**src/rtl/alu_entry_pkg.sv**
```systemverilog
// Shared types and constants for the ALU operand-entry front end.
// State encodings are visible on LEDR, so they are fixed explicitly.
package alu_entry_pkg;

  typedef enum logic [2:0] {
    GET_A = 3'd0,
    GET_B = 3'd1,
    GET_F = 3'd2,
    ISSUE = 3'd3,
    SHOW  = 3'd4
  } state_t;

  // Function codes understood by the lab ALU; 6 and 7 are passed through and yield 0.
  localparam logic [2:0] FN_INC     = 3'd0;
  localparam logic [2:0] FN_ADD     = 3'd1;
  localparam logic [2:0] FN_ADD_BEH = 3'd2;
  localparam logic [2:0] FN_XOR_OR  = 3'd3;
  localparam logic [2:0] FN_REDOR   = 3'd4;
  localparam logic [2:0] FN_CONCAT  = 3'd5;

  localparam logic [7:0] ERR_RESULT = 8'hEE;

endpackage

```
**src/rtl/alu_operand_entry_key_debounce.sv**
```systemverilog
// Pushbutton conditioning: 2-flop synchronizer, stability counter and
// a one-cycle press pulse on the debounced rising edge (releases are silent).
module key_debounce #(
  parameter int DEBOUNCE_CYCLES = 16
) (
  input  logic clock,
  input  logic reset,
  input  logic raw,
  output logic press
);

  localparam int CW = $clog2(DEBOUNCE_CYCLES + 1);
  localparam logic [CW-1:0] CNT_LAST = CW'(DEBOUNCE_CYCLES - 1);

  logic          sync1, sync2;
  logic          level, level_prev;
  logic [CW-1:0] count;

  // NOTE: every flop here is sequential state, so only non-blocking assignments are used.
  always_ff @(posedge clock) begin
    if (reset) begin
      sync1      <= 1'b0;
      sync2      <= 1'b0;
      level      <= 1'b0;
      level_prev <= 1'b0;
      count      <= '0;
    end else begin
      sync1      <= raw;
      sync2      <= sync1;
      level_prev <= level;
      if (sync2 == level) begin
        count <= '0;
      end else if (count == CNT_LAST) begin
        // Input has differed for the full window: accept the new level.
        level <= sync2;
        count <= '0;
      end else begin
        count <= count + 1'b1;
      end
    end
  end

  assign press = level & ~level_prev;

endmodule

```
**src/rtl/alu_operand_entry.sv**
```systemverilog
// Button-driven operand/function entry for the lab ALU: collects A, B and F,
// issues one req/ack transaction with timeout and holds the result for display.
module alu_operand_entry
  import alu_entry_pkg::*;
#(
  parameter int DEBOUNCE_CYCLES = 16,
  parameter int TIMEOUT_CYCLES  = 255
) (
  input  logic       clock,
  input  logic       reset,
  input  logic [3:0] sw,
  input  logic       enter,
  output logic [3:0] alu_a,
  output logic [3:0] alu_b,
  output logic [2:0] alu_func,
  output logic       alu_req,
  input  logic       alu_ack,
  input  logic [7:0] alu_result,
  output logic [7:0] result,
  output logic       result_valid,
  output logic       error,
  output logic [2:0] state_code
);

  localparam logic [7:0] TIMEOUT_LAST = 8'(TIMEOUT_CYCLES - 1);

  logic       press;
  state_t     state_q, state_d;
  logic [3:0] a_d, b_d;
  logic [2:0] f_d;
  logic [7:0] res_d;
  logic       err_q, err_d;
  logic [7:0] tcnt_q, tcnt_d;

  key_debounce #(
    .DEBOUNCE_CYCLES(DEBOUNCE_CYCLES)
  ) u_key_debounce (
    .clock(clock),
    .reset(reset),
    .raw  (enter),
    .press(press)
  );

  // NOTE: every variable gets its hold value first, so no path can infer a latch.
  always_comb begin
    state_d = state_q;
    a_d     = alu_a;
    b_d     = alu_b;
    f_d     = alu_func;
    res_d   = result;
    err_d   = err_q;
    tcnt_d  = tcnt_q;
    case (state_q)
      GET_A: if (press) begin a_d = sw; state_d = GET_B; end
      GET_B: if (press) begin b_d = sw; state_d = GET_F; end
      GET_F: if (press) begin
        f_d     = sw[2:0];
        tcnt_d  = '0;
        state_d = ISSUE;
      end
      ISSUE: begin
        // Ack has priority over a timeout landing in the same cycle.
        if (alu_ack) begin
          res_d   = alu_result;
          err_d   = 1'b0;
          state_d = SHOW;
        end else if (tcnt_q == TIMEOUT_LAST) begin
          res_d   = ERR_RESULT;
          err_d   = 1'b1;
          state_d = SHOW;
        end else begin
          tcnt_d = tcnt_q + 8'd1;
        end
      end
      SHOW:    if (press) state_d = GET_A;
      default: state_d = GET_A;
    endcase
  end

  always_ff @(posedge clock) begin
    if (reset) begin
      state_q  <= GET_A;
      alu_a    <= '0;
      alu_b    <= '0;
      alu_func <= '0;
      result   <= '0;
      err_q    <= 1'b0;
      tcnt_q   <= '0;
    end else begin
      state_q  <= state_d;
      alu_a    <= a_d;
      alu_b    <= b_d;
      alu_func <= f_d;
      result   <= res_d;
      err_q    <= err_d;
      tcnt_q   <= tcnt_d;
    end
  end

  assign alu_req      = (state_q == ISSUE);
  assign result_valid = (state_q == SHOW);
  assign error        = err_q & (state_q == SHOW);
  assign state_code   = state_q;

endmodule
```
**config.mk**
```make
export PLATFORM = ihp-sg13g2
export DESIGN_NAME = alu_operand_entry
export DESIGN_NICKNAME = d
export VERILOG_FILES = /design/src/rtl/alu_entry_pkg.sv /design/src/rtl/alu_operand_entry_key_debounce.sv /design/src/rtl/alu_operand_entry.sv
export SDC_FILE = /design/constraint.sdc
export NUM_CORES = 1
export LEC_CHECK = 0
export BUFFER_PORTS_ARGS = -buffer_cell sg13g2_buf_1
export CAP_MARGIN = 10
export CORE_MARGIN = 20
export CORE_UTILIZATION = 30
export CTS_BUF_LIST = sg13g2_buf_4
export DETAILED_ROUTE_END_ITERATION = 12
export GPL_TIMING_DRIVEN = 1
export SLEW_MARGIN = 40
export SYNTH_ARGS = -nofsm -noshare
export SYNTH_HDL_FRONTEND = slang
export SYNTH_SLANG_ARGS = --single-unit
```
**constraint.sdc**
```tcl
create_clock -name clock -period 1.1 [get_ports clock]
set_input_delay 0.22 -clock clock [delete_from_list [all_inputs] [get_ports clock]]
set_output_delay 0.22 -clock clock [all_outputs]
set_load 0.01 [all_outputs]
```
; ---- Word-level counts from Yosys, hierarchy flattened
; Cells that the tools add are included.
[word_totals]
in_bits = 16
out_inout_bits = 25
ff_bits = 40
wordCells = 58
[classes]
bitwise_logic = 4
n_reduce_logical = 11
n_addsub = 2
n_eq_ne = 14
mux = 15
[ops]
columns = operator, count
row1 = $mux 8, 5
row2 = $mux 3, 6
row3 = $pmux 8 s2, 1
row4 = $pmux 3 s5, 1
row5 = $ne 2x2->1 const B, 5
row6 = $reduce_and 2->1, 5
row7 = $add 8x1->8 const B, 1
row8 = $eq 8x8->1 const B, 1
row9 = $eq 3x2->1 const B, 2
row10 = $add 5x1->5 const B, 1
row11 = $eq 5x4->1 const B, 1
row12 = $reduce_and 5->1, 1
row13 = $reduce_and 4->1, 1
row14 = $reduce_bool 2->1, 2
row15 = $eq 3x1->1 const B, 1
row16 = $eq 3x3->1 const B, 1
row17 = $logic_not 3->1, 1
row18 = $ne 3x1->1 const B, 1
row19 = $reduce_or 3->1, 1
row20 = $and 1x1->1, 2
row21 = $mux 1, 2
row22 = $ne 2x1->1 const B, 1
row23 = $not 1->1, 2
row24 = $eq 1x1->1, 1

; ---- Logic depth before layout (Yosys ltp)
; Gate-level depths: netlist of run 1.
[depth]
depth_word = 4
depth_mapped = 6

; ---- Hierarchy
; A second synthesis of run 1 with hierarchy kept.
[hier_totals]
cells_unflattened = 200
hier_area_um2 = 3532.6
[by_module_without_submodules]
columns = mod, cells_each, area_per_inst_um2, instances, seq_area_each_um2
row1 = alu_operand_entry, 169, 2872.2, 1, 1518.7
row2 = key_debounce, 31, 660.4, 1, 440.9

; ---- Worst setup path before layout of run 1
; No wires, ideal clock.
[synth_path]
path_kind = reg-to-reg
start = reg tcnt_q[1]
end = reg tcnt_q[2]
synth_period_minus_slack_ns = 1.046
slack_ns = 0.054
path_buffers = 0
stages_incl_launch_ff = 5
setup_time_ns = 0.141
arrival_ns = 0.906
cell_sequence = dfrbpq_1 -> and4_1 -> and4_2 -> o21ai_1 -> a221oi_1
[synth_between]
elab_chain_len = 4
word_cells_on_any_way = 7
[synth_lines]
columns = item, line
row1 = start: declaration, alu_operand_entry.sv:33  ; logic [7:0] tcnt_q, tcnt_d;
row2 = start signal: assignment, alu_operand_entry.sv:96  ; tcnt_q <= tcnt_d;
row3 = $add 8x1->8, alu_operand_entry.sv:72  ; tcnt_d = tcnt_q + 8'd1;
row4 = $mux 8, alu_operand_entry.sv:67  ; end else if (tcnt_q == TIMEOUT_LAST) begin
row5 = $mux 8, alu_operand_entry.sv:63  ; if (alu_ack) begin
row6 = $pmux 8 s2, alu_operand_entry.sv:53  ; case (state_q)
; Several ways; a longest one is shown, not always the timed one. The select of a mux whose other input is x is not followed.
; A chain may end at the register's enable or synchronous reset.

; ---- Worst setup path after layout of run 1
[layout_path]
start = reg tcnt_q[2]
end = reg result[1]
[layout_between]
elab_chain_len = 3
[layout_lines]
columns = item, line
row1 = $eq 8x8->1, alu_operand_entry.sv:67
row2 = $reduce_bool 2->1 (no source line), --
row3 = $reduce_and 2->1 (no source line), --
row4 = end signal: assignment, alu_operand_entry.sv:94  ; result <= res_d;
row5 = end: declaration, alu_operand_entry.sv:19  ; output logic [7:0] result,
; Every way passes these cells.

==> results of run 1 <==
## where the power goes
part           internal [mW]  total [mW]  switching (mW)
clock                  0.299       0.610           0.310
combinational         0.0226      0.0680          0.0454
sequential              1.97        1.97         0.00172
total                   2.29        2.65           0.357
## critical path, cell delays in order (launching register included)
cell	delay [ns]
dfrbpq_1	0.19
and4_1	0.19
and4_2	0.20
o21ai_1	0.09
buf_2	0.11
a221oi_1	0.15
## flip-flops by register name (all words and copies together) (netlist names)
signal / flops
alu_a: 4
alu_b: 4
alu_func: 3
err_q: 1
result: 8
state_code: 3
tcnt_q: 8
u_key_debounce.count: 5
u_key_debounce.level: 1
u_key_debounce.level_prev: 1
u_key_debounce.sync1: 1
u_key_debounce.sync2: 1
## cells by family after synthesis
kind of cell           Yosys count  synth area share
multiplexers                     3           0.01508
AND/OR/NAND/NOR                 93            0.2413
AO/OA/AOI/OAI                   43            0.1267
other                            1          0.002011
buffers and inverters           32           0.05581
XOR/XNOR                         4           0.01609
flip-flops                      40            0.5430
## how the worst max path moves through the flow
stage / start / endpoint / cells after the start
finish: tcnt_q[2] / result[1] / 5
global route: state_code[2] / tcnt_q[4] / 7
CTS: state_code[2] / error / 5
detailed placement: tcnt_q[2] / result[5] / 4
global placement: tcnt_q[2] / result[1] / 4
floorplan: tcnt_q[1] / tcnt_q[2] / 4
## area by class of cell
| cell class | instances | area [sq um] | share of cell area |
|---|---|---|---|
| sequential | 40 | 1961 | 0.4211 |
| inverter | 23 | 127.0 | 0.02727 |
| timing repair buffer | 83 | 689.5 | 0.1480 |
| tie | 40 | 290.3 | 0.06233 |
| clock buffer | 9 | 130.6 | 0.02805 |
| multi-input combinational | 143 | 1459 | 0.3132 |
## cells in the mapped netlist
master	instances	share of area
buf_2	2	0.0050
or4_2	1	0.0045
nor3_1	7	0.018
nand2b_2	1	0.0040
o21ai_1	11	0.028
a21oi_1	17	0.043
nand3_1	7	0.018
xor2_1	3	0.012
a21o_1	2	0.0070
and4_2	1	0.0045
a221oi_1	10	0.040
nor2_1	15	0.030
nor2b_2	1	0.0035
buf_1	6	0.012
buf_4	1	0.0040
and4_1	1	0.0040
or4_1	1	0.0040
nor2_2	1	0.0030
nor4_1	1	0.0030
a22oi_1	3	0.0090
dfrbpq_1	40	0.54
nor4_2	2	0.012
mux2_1	3	0.015
tiehi	1	0.0020
xnor2_1	1	0.0040
inv_1	23	0.035
nor2b_1	5	0.013
nand2b_1	18	0.045
nand3b_1	3	0.011
nand2_1	17	0.034
and2_1	3	0.0075
or2_1	2	0.0050
nand4_1	6	0.018
## what timing repair did
item	4_1_cts	5_1_grt
endpoints found under the setup margin	11	23
setup buffers	5	4
resized for setup	7	11
hold endpoints to repair	0	0
pin swaps	2	15
hold buffers	0	0
## per-layer routing
layer   up-vias  track usage  wire length, microns
Metal1      985            -                     -
Metal2      767       0.1144                  4067
Metal3       23      0.06803                  2950
Metal4        0            0                   104
Metal5        -            0                     0
## stage by stage
stage	total power [mW]	util	setup WS, ns	hold WS [ns]	instance area, sq um
floorplan	2.032	-	0.05364	0.2464	3892
global placement	2.058	0.3772	0.0002952	0.2492	4369
detailed placement	2.059	0.3772	-0.04204	0.2576	4369
CTS	2.670	0.3949	0.006941	0.1303	4574
global route	2.728	0.4021	-0.03067	0.1266	4658
finish	2.647	0.4021	0.03841	0.1409	4658
==> Implementation_results.wiki, run 1 <==
{| class="wikitable"
! Metric !! Value
|-
| Number of H-tree levels || 3
|-
| Share of final-layout standard cells stronger than drive strength 1 || 0.1124
|-
| Sort of element at the end of the critical path || register
|-
| Startpoint of the lowest-slack register-to-register path || tcnt_q[2]
|-
| Pins over their fanout limit || 0
|-
| Overall via count from detail_route || 1,775
|-
| Number of buffers created by CTS || 9
|-
| Share of the clock period used by the worst path after layout || 0.9651
|-
| # DRC || 0
|-
| Well-tap cell count || 0
|-
| Gate count of the mapped netlist || 216
|-
| Mean instance size in the synthesized netlist || 16.71 sq um
|-
| Endpoint, Worst Hold || u_key_debounce.sync1
|-
| Post-synthesis register bit count || 40
|-
| Number of antenna violations at the first check in global routing || 0
|-
| Starting utilization of the core area || 0.3116
|-
| Number of global-route vias before repair || 1,747
|-
| Number of cells traversed by the worst hold path || 2
|-
| Num Clock Sinks || 40
|-
| Power per unit of standard cell area || 568.4 nW/um^2
|-
| Max FO, Critical Path || 4
|-
| Worst IR Drop VDD || 0.003900 V
|-
| Post-DR vias/cell || 5.251
|-
| Die width || 149.7 microns
|-
| Layout overhead on the synthesized area || 29.06%
|-
| Die footprint || 22,400 sq um
|-
| GRT Total Usage || 0.04422
|-
| Initial DRC count || 70
|-
| HP Start || enter
|-
| I/O pin cnt || 41
|-
| Achievable frequency || 942.0 MHz
|-
| Core region area || 11,580 sq um
|-
| Total of endpoints with negative setup slack in the final report || 0
|-
| Cell variety after synth || 33
|-
| Port Buffers || 40
|-
| Kind of critical path || reg2reg
|-
| Worst path required time || 1.19 ns
|-
| Filler cells || 746
|-
| Root buffer cell || buf_4
|-
| Arrival time at the worst endpoint || 1.15 ns
|-
| Final hold vios || 0
|-
| Standby leakage power || 445.3 nW
|-
| Clock Latency Late Sink || 0.22 ns
|-
| Wire length of the first global-routing pass || 10,890 microns
|-
| Shortest period the worst path allows || 1.062 ns
|-
| Detailed placement HPWL || 5597 microns
|-
| Number of rows in the core area || 28
|-
| Critical register-to-register path endpoint || result[1]
|-
| Height of the die || 149.7 microns
|-
| Commonest non-fill, non-tap cell in the layout || buf_1
|-
| Max-Slew Margin vs Limit || 0.9273
|-
| Result of the run || finished, final reports clean
|-
| Worst Hold Class || in2reg
|-
| Cell area after synthesis || 3609 sq um
|-
| Non-Filler Instances || 338
|-
| Number of synthesis warnings || 1
|-
| Maximum Capacitance Violations || 0
|-
| Setup TNS || 0 ns
|-
| Clock tree from TritonCTS || done
|-
| Most used cells in the layout excluding fill and tap cells || 66 x buf_1, 40 x tiehi, 39 x dfrbpq_1, 22 x inv_1, 18 x nand2b_1
|-
| Startpoint type of the worst setup path || register
|-
| First-pass detailed-route iteration total || 4
|-
| Reg2Reg Depth || 5
|-
| Diode insertion count for antenna repair || 0
|-
| Placed cell count || 320
|-
| Maximum number of pins on one net before global-route repair || 9
|-
| Max Slew Vio Count || 0
|-
| Pin slew with the least headroom to its limit || 0.1824 ns
|-
| ANT nets after route || 0
|-
| # nets final || 356
|-
| Total detailed-routing wirelength || 7121 microns
|-
| Share of synthesized area occupied by flip-flops and latches || 0.5430
|-
| RSZ-0062 raised after global routing || true
|-
| Post-DR wirelength/cell || 21.07 microns
|-
| Final estimated routing congestion in global placement || 0.4848
|-
| Buffer depth of the longest clock path || 2
|-
| Aggregate global routing overflow || 0
|-
| Clock slew seen by the registers of the worst setup and hold paths || 0.04 ns
|-
| Setup slack on the worst flop-to-flop path || 0.04 ns
|-
| Worst Skew || 0.004341 ns
|}
Power figures use the tool's default switching activity.
==> inputs of run 2 (changes only) <==
- clock period: 1.1 -> 0.9 ns (I/O delays scaled with it)
==> run 2 against run 1 <==
Compared with the run above:
- cell count is 12% higher
- total power is 26% higher
- the run now ends with negative setup slack unresolved
- sequential power is 22% higher
- clock power is 35% higher
- critical path depth stayed put
- flip-flop and latch count stayed put
- largest cell class unchanged
- fmax is 0.21% higher
- wire length is 12% higher
- first-iteration DRC count is 27% higher
- register-to-register slack worse by 0.20 ns
==> Implementation_results.wiki, run 2 (synthesis results as in run 1) <==
{| class="wikitable"
! Metric !! Value
|-
| Share of total power in sequential cells || 0.723 (-0.021)
|-
| Standby leakage power || 422.0 nW (-5.2%)
|-
| Number of H-tree levels || 3 (unchanged)
|-
| Starting utilization of the core area || 0.3116 (unchanged)
|-
| Placed cell count || 347 (+8.4%)
|-
| Internal power || 2.829 mW (+24%)
|-
| Aggregate global routing overflow || 0 (unchanged)
|-
| Worst Hold Class || in2reg
|-
| Num Clock Sinks || 40 (unchanged)
|-
| Detailed placement HPWL || 6155 microns (+10%)
|-
| Number of buffers created by CTS || 9 (unchanged)
|-
| ANT nets after route || 0 (unchanged)
|-
| Clock Latency Late Sink || 0.23 ns (about the same)
|-
| Diode insertion count for antenna repair || 0 (unchanged)
|-
| Buffer depth of the longest clock path || 2 (unchanged)
|-
| Number of antenna violations at the first check in global routing || 0 (unchanged)
|-
| Share of the clock period used by the worst path after layout || 1.177 (+0.2120)
|-
| Worst IR Drop VDD || 0.007600 V (+95%)
|-
| Root buffer cell || buf_4
|-
| Non-Filler Instances || 378 (+12%)
|-
| Height of the die || 149.7 microns (unchanged)
|-
| Registers with the most flip-flops || result (8), tcnt_q (8), u_key_debounce.count (5)
|-
| RSZ-0062 raised after global routing || true
|-
| Wire length of the first global-routing pass || 12,360 microns (+13%)
|-
| Core region area || 11,580 sq um (unchanged)
|-
| Pin slew with the least headroom to its limit || 0.2250 ns (+0.04262 ns)
|-
| Total net switching power || 496.9 uW (+39%)
|-
| Worst hold margin || 0.09596 ns (-0.04498 ns)
|-
| Startpoint type of the worst setup path || register
|-
| Number of global-route vias before repair || 1,969 (+13%)
|-
| Total detailed-routing wirelength || 7993 microns (+12%)
|-
| Kind of critical path || reg2reg
|-
| Layout overhead on the synthesized area || 46.00%
|-
| Most used cells in the layout excluding fill and tap cells || 83 x buf_1, 40 x tiehi, 32 x dfrbpq_1, 29 x inv_1, 17 x nand2b_1
|-
| # nets final || 389 (+9.3%)
|-
| Maximum number of pins on one net before global-route repair || 9 (unchanged)
|-
| Overall via count from detail_route || 1,907 (+7.4%)
|-
| First-pass detailed-route iteration total || 4 (unchanged)
|-
| Area of all placed cells without fillers || 5269 sq um (+13%)
|-
| Total of endpoints with negative setup slack in the final report || 30 (+30)
|-
| Max-Slew Margin vs Limit || 0.9103 (-0.01700)
|-
| Shortest period the worst path allows || 1.059 ns (-0.002178 ns)
|-
| Result of the run || complete, but fails checks
|-
| Worst path required time || 0.98 ns (-0.21 ns)
|-
| Die width || 149.7 microns (unchanged)
|-
| Power per unit of standard cell area || 631.2 nW/um^2 (+11%)
|-
| # DRC || 0 (unchanged)
|-
| Clk network pwr share || 0.248 (+0.018)
|-
| Well-tap cell count || 0 (unchanged)
|-
| Port Buffers || 40 (unchanged)
|-
| Achievable frequency || 943.9 MHz (+0.21%)
|-
| Smallest setup slack after layout || -0.1594 ns (-0.1978 ns)
|-
| Hold bufs inserted after CTS || 0 (unchanged)
|-
| Fraction of power spent switching nets || 0.1494 (+0.01450)
|-
| Post-DR wirelength/cell || 21.15 microns (+0.37%)
|-
| Initial DRC count || 89 (+27%)
|-
| Arrival time at the worst endpoint || 1.14 ns (about the same)
|-
| Combinational fraction of design power || 0.028 (+0.002)
|-
| Sort of element at the end of the critical path || register
|-
| Failing checks || negative setup slack
|-
| GRT Total Usage || 0.04999 (+0.005766)
|-
| Max FO, Critical Path || 8 (+4)
|-
| Clock slew seen by the registers of the worst setup and hold paths || 0.05 ns (about the same)
|-
| Pins over their fanout limit || 0 (unchanged)
|-
| Clock tree from TritonCTS || done
|-
| Max Slew Vio Count || 0 (unchanged)
|-
| Maximum Capacitance Violations || 0 (unchanged)
|-
| I/O pin cnt || 41 (unchanged)
|-
| Number of rows in the core area || 28 (unchanged)
|-
| Post-DR vias/cell || 5.045 (-3.9%)
|-
| Final hold vios || 0 (unchanged)
|-
| Final estimated routing congestion in global placement || 0.5054 (+4.2%)
|-
| Commonest non-fill, non-tap cell in the layout || buf_1
|-
| Share of final-layout standard cells stronger than drive strength 1 || 0.1984 (+0.08599)
|-
| Die footprint || 22,400 sq um (unchanged)
|-
| Placed cell areas || 4652 sq um (+6.5%)
|-
| Worst Skew || 0.006567 ns (+0.002227 ns)
|}
-- run 2: what timing repair did --
action,4_1_cts,5_1_grt
gates resized for setup,40,15
setup endpoints to repair,36,36
pin swaps,23,17
setup buffers,14,6
-- run 2: worst paths after layout --
kind,start,endpoint,slack [ns],cells past startpoint
worst max-delay path,tcnt_q[2],result[6],-0.16,5
worst max register to register,tcnt_q[2],result[6],-0.16,5
worst min-delay path,enter,u_key_debounce.sync1,0.1,2
worst min register to register,u_key_debounce.sync1,u_key_debounce.sync2,0.26,1
-- run 2: per-stage QoR --
stage | total power, mW | setup slack (ns) | util | TNS, ns
floorplan | 2.484 | -0.06306 | - | -0.6166
global placement | 2.525 | -0.09430 | 0.4016 | -1.684
detailed placement | 2.526 | -0.1425 | 0.4016 | -2.106
CTS | 3.359 | -0.1622 | 0.4461 | -2.455
global route | 3.439 | -0.2321 | 0.4549 | -5.086
finish | 3.326 | -0.1594 | 0.4549 | -2.765
-- run 2: worst max-delay path, cell delays in order, from the launching register on --
cell and delay [ns]:
dfrbpq_1 0.19, and4_1 0.17, and4_2 0.18, o21ai_1 0.08, buf_4 0.11, a221oi_1 0.16
-- run 2: power groups by stage --
| stage | combinational (mW) | sequential [mW] | clock, mW |
|---|---|---|---|
| floorplan | 0.0478 | 2.44 | 0 |
| global placement | 0.0878 | 2.44 | 0 |
| detailed placement | 0.0890 | 2.44 | 0 |
| CTS | 0.0916 | 2.40 | 0.864 |
| global route | 0.106 | 2.40 | 0.932 |
| finish | 0.0943 | 2.41 | 0.826 |
-- run 2: layout make-up --
cell class	instances	area [sq um]
Multi-Input combinational cell	143	1524
Sequential cell	40	1974
Tie cell	40	290.3
Fill cell	704	6314
Timing Repair Buffer	116	1181
Clock inverter	7	38.10
Inverter	23	130.6
Clock buffer	9	130.6
-- run 2: layer usage --
layer   share of wire  GRT usage  routed length (microns)
Metal4          0.043  0.0004184                      341
Metal3           0.40    0.07424                     3186
Metal5              0          0                        0
Metal2           0.56     0.1324                     4465
==> inputs of run 3 (changes only) <==
- ABC_AREA: unset -> 1
- CORE_MARGIN: 20 -> 22
- RECOVER_POWER: unset -> 50
==> run 3 against run 2 <==
Compared with the run above:
- the flow still finishes with violations (negative setup slack)
- clock-buffer cell count did not move
- combinational power fell by 2.2%
- clock skew rose by 0.0024 ns
- synthesized area fell by 5.5%
- flip-flop and latch count did not move
- setup slack improved by 0.062 ns
- total power barely moved
- worst hold slack barely moved
- sequential power barely moved
- clock power barely moved
- via count fell by 6.0%
- register-to-register slack improved by 0.06 ns
- critical path type unchanged
==> Implementation_results.wiki, run 3 <==
{| class="wikitable"
! Metric !! Value
|-
| Die footprint || 22,690 sq um (+1.3%)
|-
| Final estimated routing congestion in global placement || 0.5038 (-0.32%)
|-
| Setup slack on the worst flop-to-flop path || -0.1 ns (+0.06 ns)
|-
| Total detailed-routing wirelength || 7134 microns (-11%)
|-
| Crit path top cell by count || nor2_2
|-
| Commonest non-fill, non-tap cell in the layout || buf_1
|-
| Parity-gate share of the synthesized area counting xor and xnor cells || 0.004255 (-0.01183)
|-
| Max Slew Vio Count || 0 (unchanged)
|-
| # DRC || 0 (unchanged)
|-
| Mean instance size in the synthesized netlist || 15.23 sq um (-8.9%)
|-
| Worst Skew || 0.008963 ns (+0.002395 ns)
|-
| Endpoint, Worst Hold || u_key_debounce.sync1
|-
| Cell variety after synth || 20 (-39%)
|-
| Die width || 150.6 microns (+0.63%)
|-
| Hold bufs inserted after CTS || 0 (unchanged)
|-
| Number of antenna violations at the first check in global routing || 0 (unchanged)
|-
| Number of buffers created by CTS || 9 (unchanged)
|-
| Share of final-layout standard cells stronger than drive strength 1 || 0.2956 (+0.09722)
|-
| Critical register-to-register path endpoint || tcnt_q[1]
|-
| Combinational family with the most area after synthesis || simple AND/OR/NAND/NOR gates
|-
| Worst slack at placement || -0.1178 ns (+0.02468 ns)
|-
| Simple-gate share of the synthesized area || 0.2043 (-0.03708)
|-
| RSZ-0062 raised after global routing || true
|-
| Worst path required time || 1.01 ns (+0.03 ns)
|-
| Initial DRC count || 72 (-19%)
|-
| Reg2Reg Depth || 10 (+5)
|-
| Most used cells in the layout excluding fill and tap cells || 88 x buf_1, 40 x tiehi, 38 x inv_1, 29 x dfrbpq_1, 23 x nand2_2
|-
| Total of endpoints with negative setup slack in the final report || 23 (-23%)
|-
| Startpoint of the lowest-slack register-to-register path || state_code[0]
|-
| List of cells traversed by the critical path || inv_4, nor2_2, nand2_2, inv_4, nand3_1, nand2_2, inv_4, nor2_2, nor2_2, nor2_2
|-
| Starting utilization of the core area || 0.3038 (-0.007746)
|-
| Diode insertion count for antenna repair || 0 (unchanged)
|-
| Crit-path max cell delay || 0.21 ns (+0.02 ns)
|-
| Maximum Capacitance Violations || 0 (unchanged)
|-
| Core region area || 11,230 sq um (-3.1%)
|-
| Post-DR wirelength/cell || 18.34 microns (-13%)
|-
| Achievable frequency || 1002 MHz (+6.2%)
|-
| Overall via count from detail_route || 1,792 (-6.0%)
|-
| Setup TNS || -1.665 ns (+1.100 ns)
|-
| Largest delay contributor family on the critical path || simple AND/OR/NAND/NOR gates
|-
| Failing checks || negative setup slack
|-
| Pins over their fanout limit || 0 (unchanged)
|-
| Top-area cell type share of the netlist area || 0.5745 (+0.03148)
|-
| Share of the clock period used by the worst path after layout || 1.109 (-0.06849)
|-
| Clock tree from TritonCTS || done
|-
| Yosys top cell by area || dfrbpq_1
|-
| Metal4 Wirelength || 178 microns (-48%)
|-
| Aggregate global routing overflow || 0 (unchanged)
|-
| Max-Slew Margin vs Limit || 0.9288 (+0.01850)
|-
| Buffer depth of the longest clock path || 2 (unchanged)
|-
| GRT Total Usage || 0.04392 (-0.006069)
|-
| Post-synthesis register bit count || 40 (unchanged)
|-
| Clock Latency Late Sink || 0.23 ns (about the same)
|-
| Startpoint type of the worst setup path || register
|-
| Power per unit of standard cell area || 655.0 nW/um^2 (+3.8%)
|-
| # nets final || 400 (+2.8%)
|-
| CP bufs+invs || 3 (+2)
|-
| Worst IR Drop VDD || 0.006141 V (-19%)
|-
| Fraction of the mapped netlist area in compound gates || 0.1340 (+0.007354)
|-
| Share of synthesized area occupied by flip-flops and latches || 0.5745 (+0.03148)
|-
| Pin slew with the least headroom to its limit || 0.1786 ns (-0.04638 ns)
|-
| Cell area after synthesis || 3411 sq um (-5.5%)
|-
| Max FO, Critical Path || 8 (unchanged)
|-
| ANT nets after route || 0 (unchanged)
|-
| Final hold vios || 0 (unchanged)
|-
| Registers with the most flip-flops || result (8), tcnt_q (8), u_key_debounce.count (5)
|-
| Gate count of the mapped netlist || 224 (+3.7%)
|-
| Number of rows in the core area || 28 (unchanged)
|-
| Sort of element at the end of the critical path || register
|-
| Standby leakage power || 405.4 nW (-3.9%)
|-
| Post-DR vias/cell || 4.607 (-8.7%)
|-
| Largest cells by area after synthesis || dfrbpq_1 57%, a21oi_1 6.9%, nand2_1 6.4%
|-
| I/O pin cnt || 41 (unchanged)
|-
| Wire length of the first global-routing pass || 10,740 microns (-13%)
|-
| Kind of critical path || reg2reg
|-
| Root buffer cell || buf_4
|-
| Most used standard cells in the synthesized netlist || 40 x dfrbpq_1, 38 x inv_1, 30 x nand2_1
|-
| Number of H-tree levels || 3 (unchanged)
|-
| Mux share of post-synthesis cell area || 0 (-0.01508)
|-
| Number of global-route vias before repair || 1,834 (-6.9%)
|-
| HP Start || enter
|-
| Number of cells traversed by the worst hold path || 2 (unchanged)
|-
| Number of synthesis warnings || 1 (unchanged)
|-
| Port Buffers || 40 (unchanged)
|-
| Worst-path cell with the longest stage delay || dfrbpq_2
|-
| Num Clock Sinks || 40 (unchanged)
|-
| Smallest setup slack after layout || -0.09777 ns (+0.06164 ns)
|-
| Clock slew seen by the registers of the worst setup and hold paths || 0.05 ns (about the same)
|-
| Metal2 layer wirelength in the final routing || 3841 microns (-14%)
|-
| Result of the run || complete, but fails checks
|-
| Well-tap cell count || 0 (unchanged)
|-
| Detailed placement HPWL || 5270 microns (-14%)
|-
| Shortest period the worst path allows || 0.9978 ns (-0.06164 ns)
|-
| Most frequently used flop master after synthesis || dfrbpq_1
|-
| Height of the die || 150.6 microns (+0.63%)
|-
| Maximum number of pins on one net before global-route repair || 9 (unchanged)
|-
| Layout overhead on the synthesized area || 48.78%
|-
| Arrival time at the worst endpoint || 1.10 ns (-0.04 ns)
|-
| Routed length on Metal3 || 3073 microns (-3.5%)
|-
| First-pass detailed-route iteration total || 4 (unchanged)
|-
| Most frequent cell after synthesis || dfrbpq_1
|-
| Worst Hold Class || in2reg
|}
## run 3: layout make-up
type                            instances  area (sq um)
Sequential cell                        40          1980
Timing Repair Buffer                  114         992.5
Clock buffer                            9         130.6
Fill cell                             698          6153
Tie cell                               40         290.3
Multi-Input combinational cell        137          1384
Inverter                               42         259.5
Clock inverter                          7         38.10
## run 3: metal layers
layer   GRT usage  vias up  share of wire
Metal5          0        -         0.0055
Metal4          0        3          0.025
Metal3    0.07205       31           0.43
Metal2     0.1080      736           0.54
Metal1          -     1022              -
## run 3: logic make-up after synthesis
kind of cell	count (synthesis)
other	1
xor gates and xnor gates	1
DFF	40
AOI/OAI and AO/OA	50
buffers and inverters	46
and+or+nand+nor	86
## run 3: timing repair
item	4_1_cts	5_1_grt
resized for setup	60	31
setup buffers	10	10
pin swaps	18	8
setup endpoints to repair	28	37
## run 3: worst max path at each step
| stage | startpoint | slack [ns] | depth (start not counted) | endpoint |
|---|---|---|---|---|
| 3_5_place_dp | tcnt_q[3] | -0.12 | 9 | tcnt_q[1] |
| 2_1_floorplan | state_code[0] | -0.08 | 10 | tcnt_q[1] |
| 3_3_place_gp | tcnt_q[2] | -0.08 | 9 | tcnt_q[1] |
| 6_report | state_code[0] | -0.1 | 10 | tcnt_q[1] |
| 5_1_grt | state_code[0] | -0.17 | 10 | tcnt_q[1] |
| 4_1_cts | state_code[0] | -0.10 | 6 | error |
## run 3: worst register-to-register path, stage delays in order, from the launching register on
cell      delay [ns]
dfrbpq_2        0.21
inv_4           0.03
nor2_2          0.06
nand2_2         0.08
inv_4           0.04
nand3_1         0.11
nand2_2         0.13
inv_4           0.05
nor2_2          0.08
nor2_2          0.04
nor2_2          0.05
## run 3: through the flow
stage          total power [mW]  utilization  area, sq um  hold WS [ns]  std cells
2_1_floorplan             2.480            -         3696        0.2387        263
3_3_place_gp              2.520       0.3946         4431        0.2496        354
3_5_place_dp              2.521       0.3946         4431        0.2489        354
4_1_cts                   3.353       0.4357         4892       0.08364        379
5_1_grt                   3.434       0.4520         5075       0.07705        389
6_report                  3.324       0.4520         5075       0.09546        389
## run 3: report_power, final
group          total, mW  internal [mW]  switching, mW
Sequential          2.41           2.40        0.00160
Clock              0.826          0.391          0.435
Combinational     0.0922         0.0316         0.0606
Total               3.32           2.83          0.497
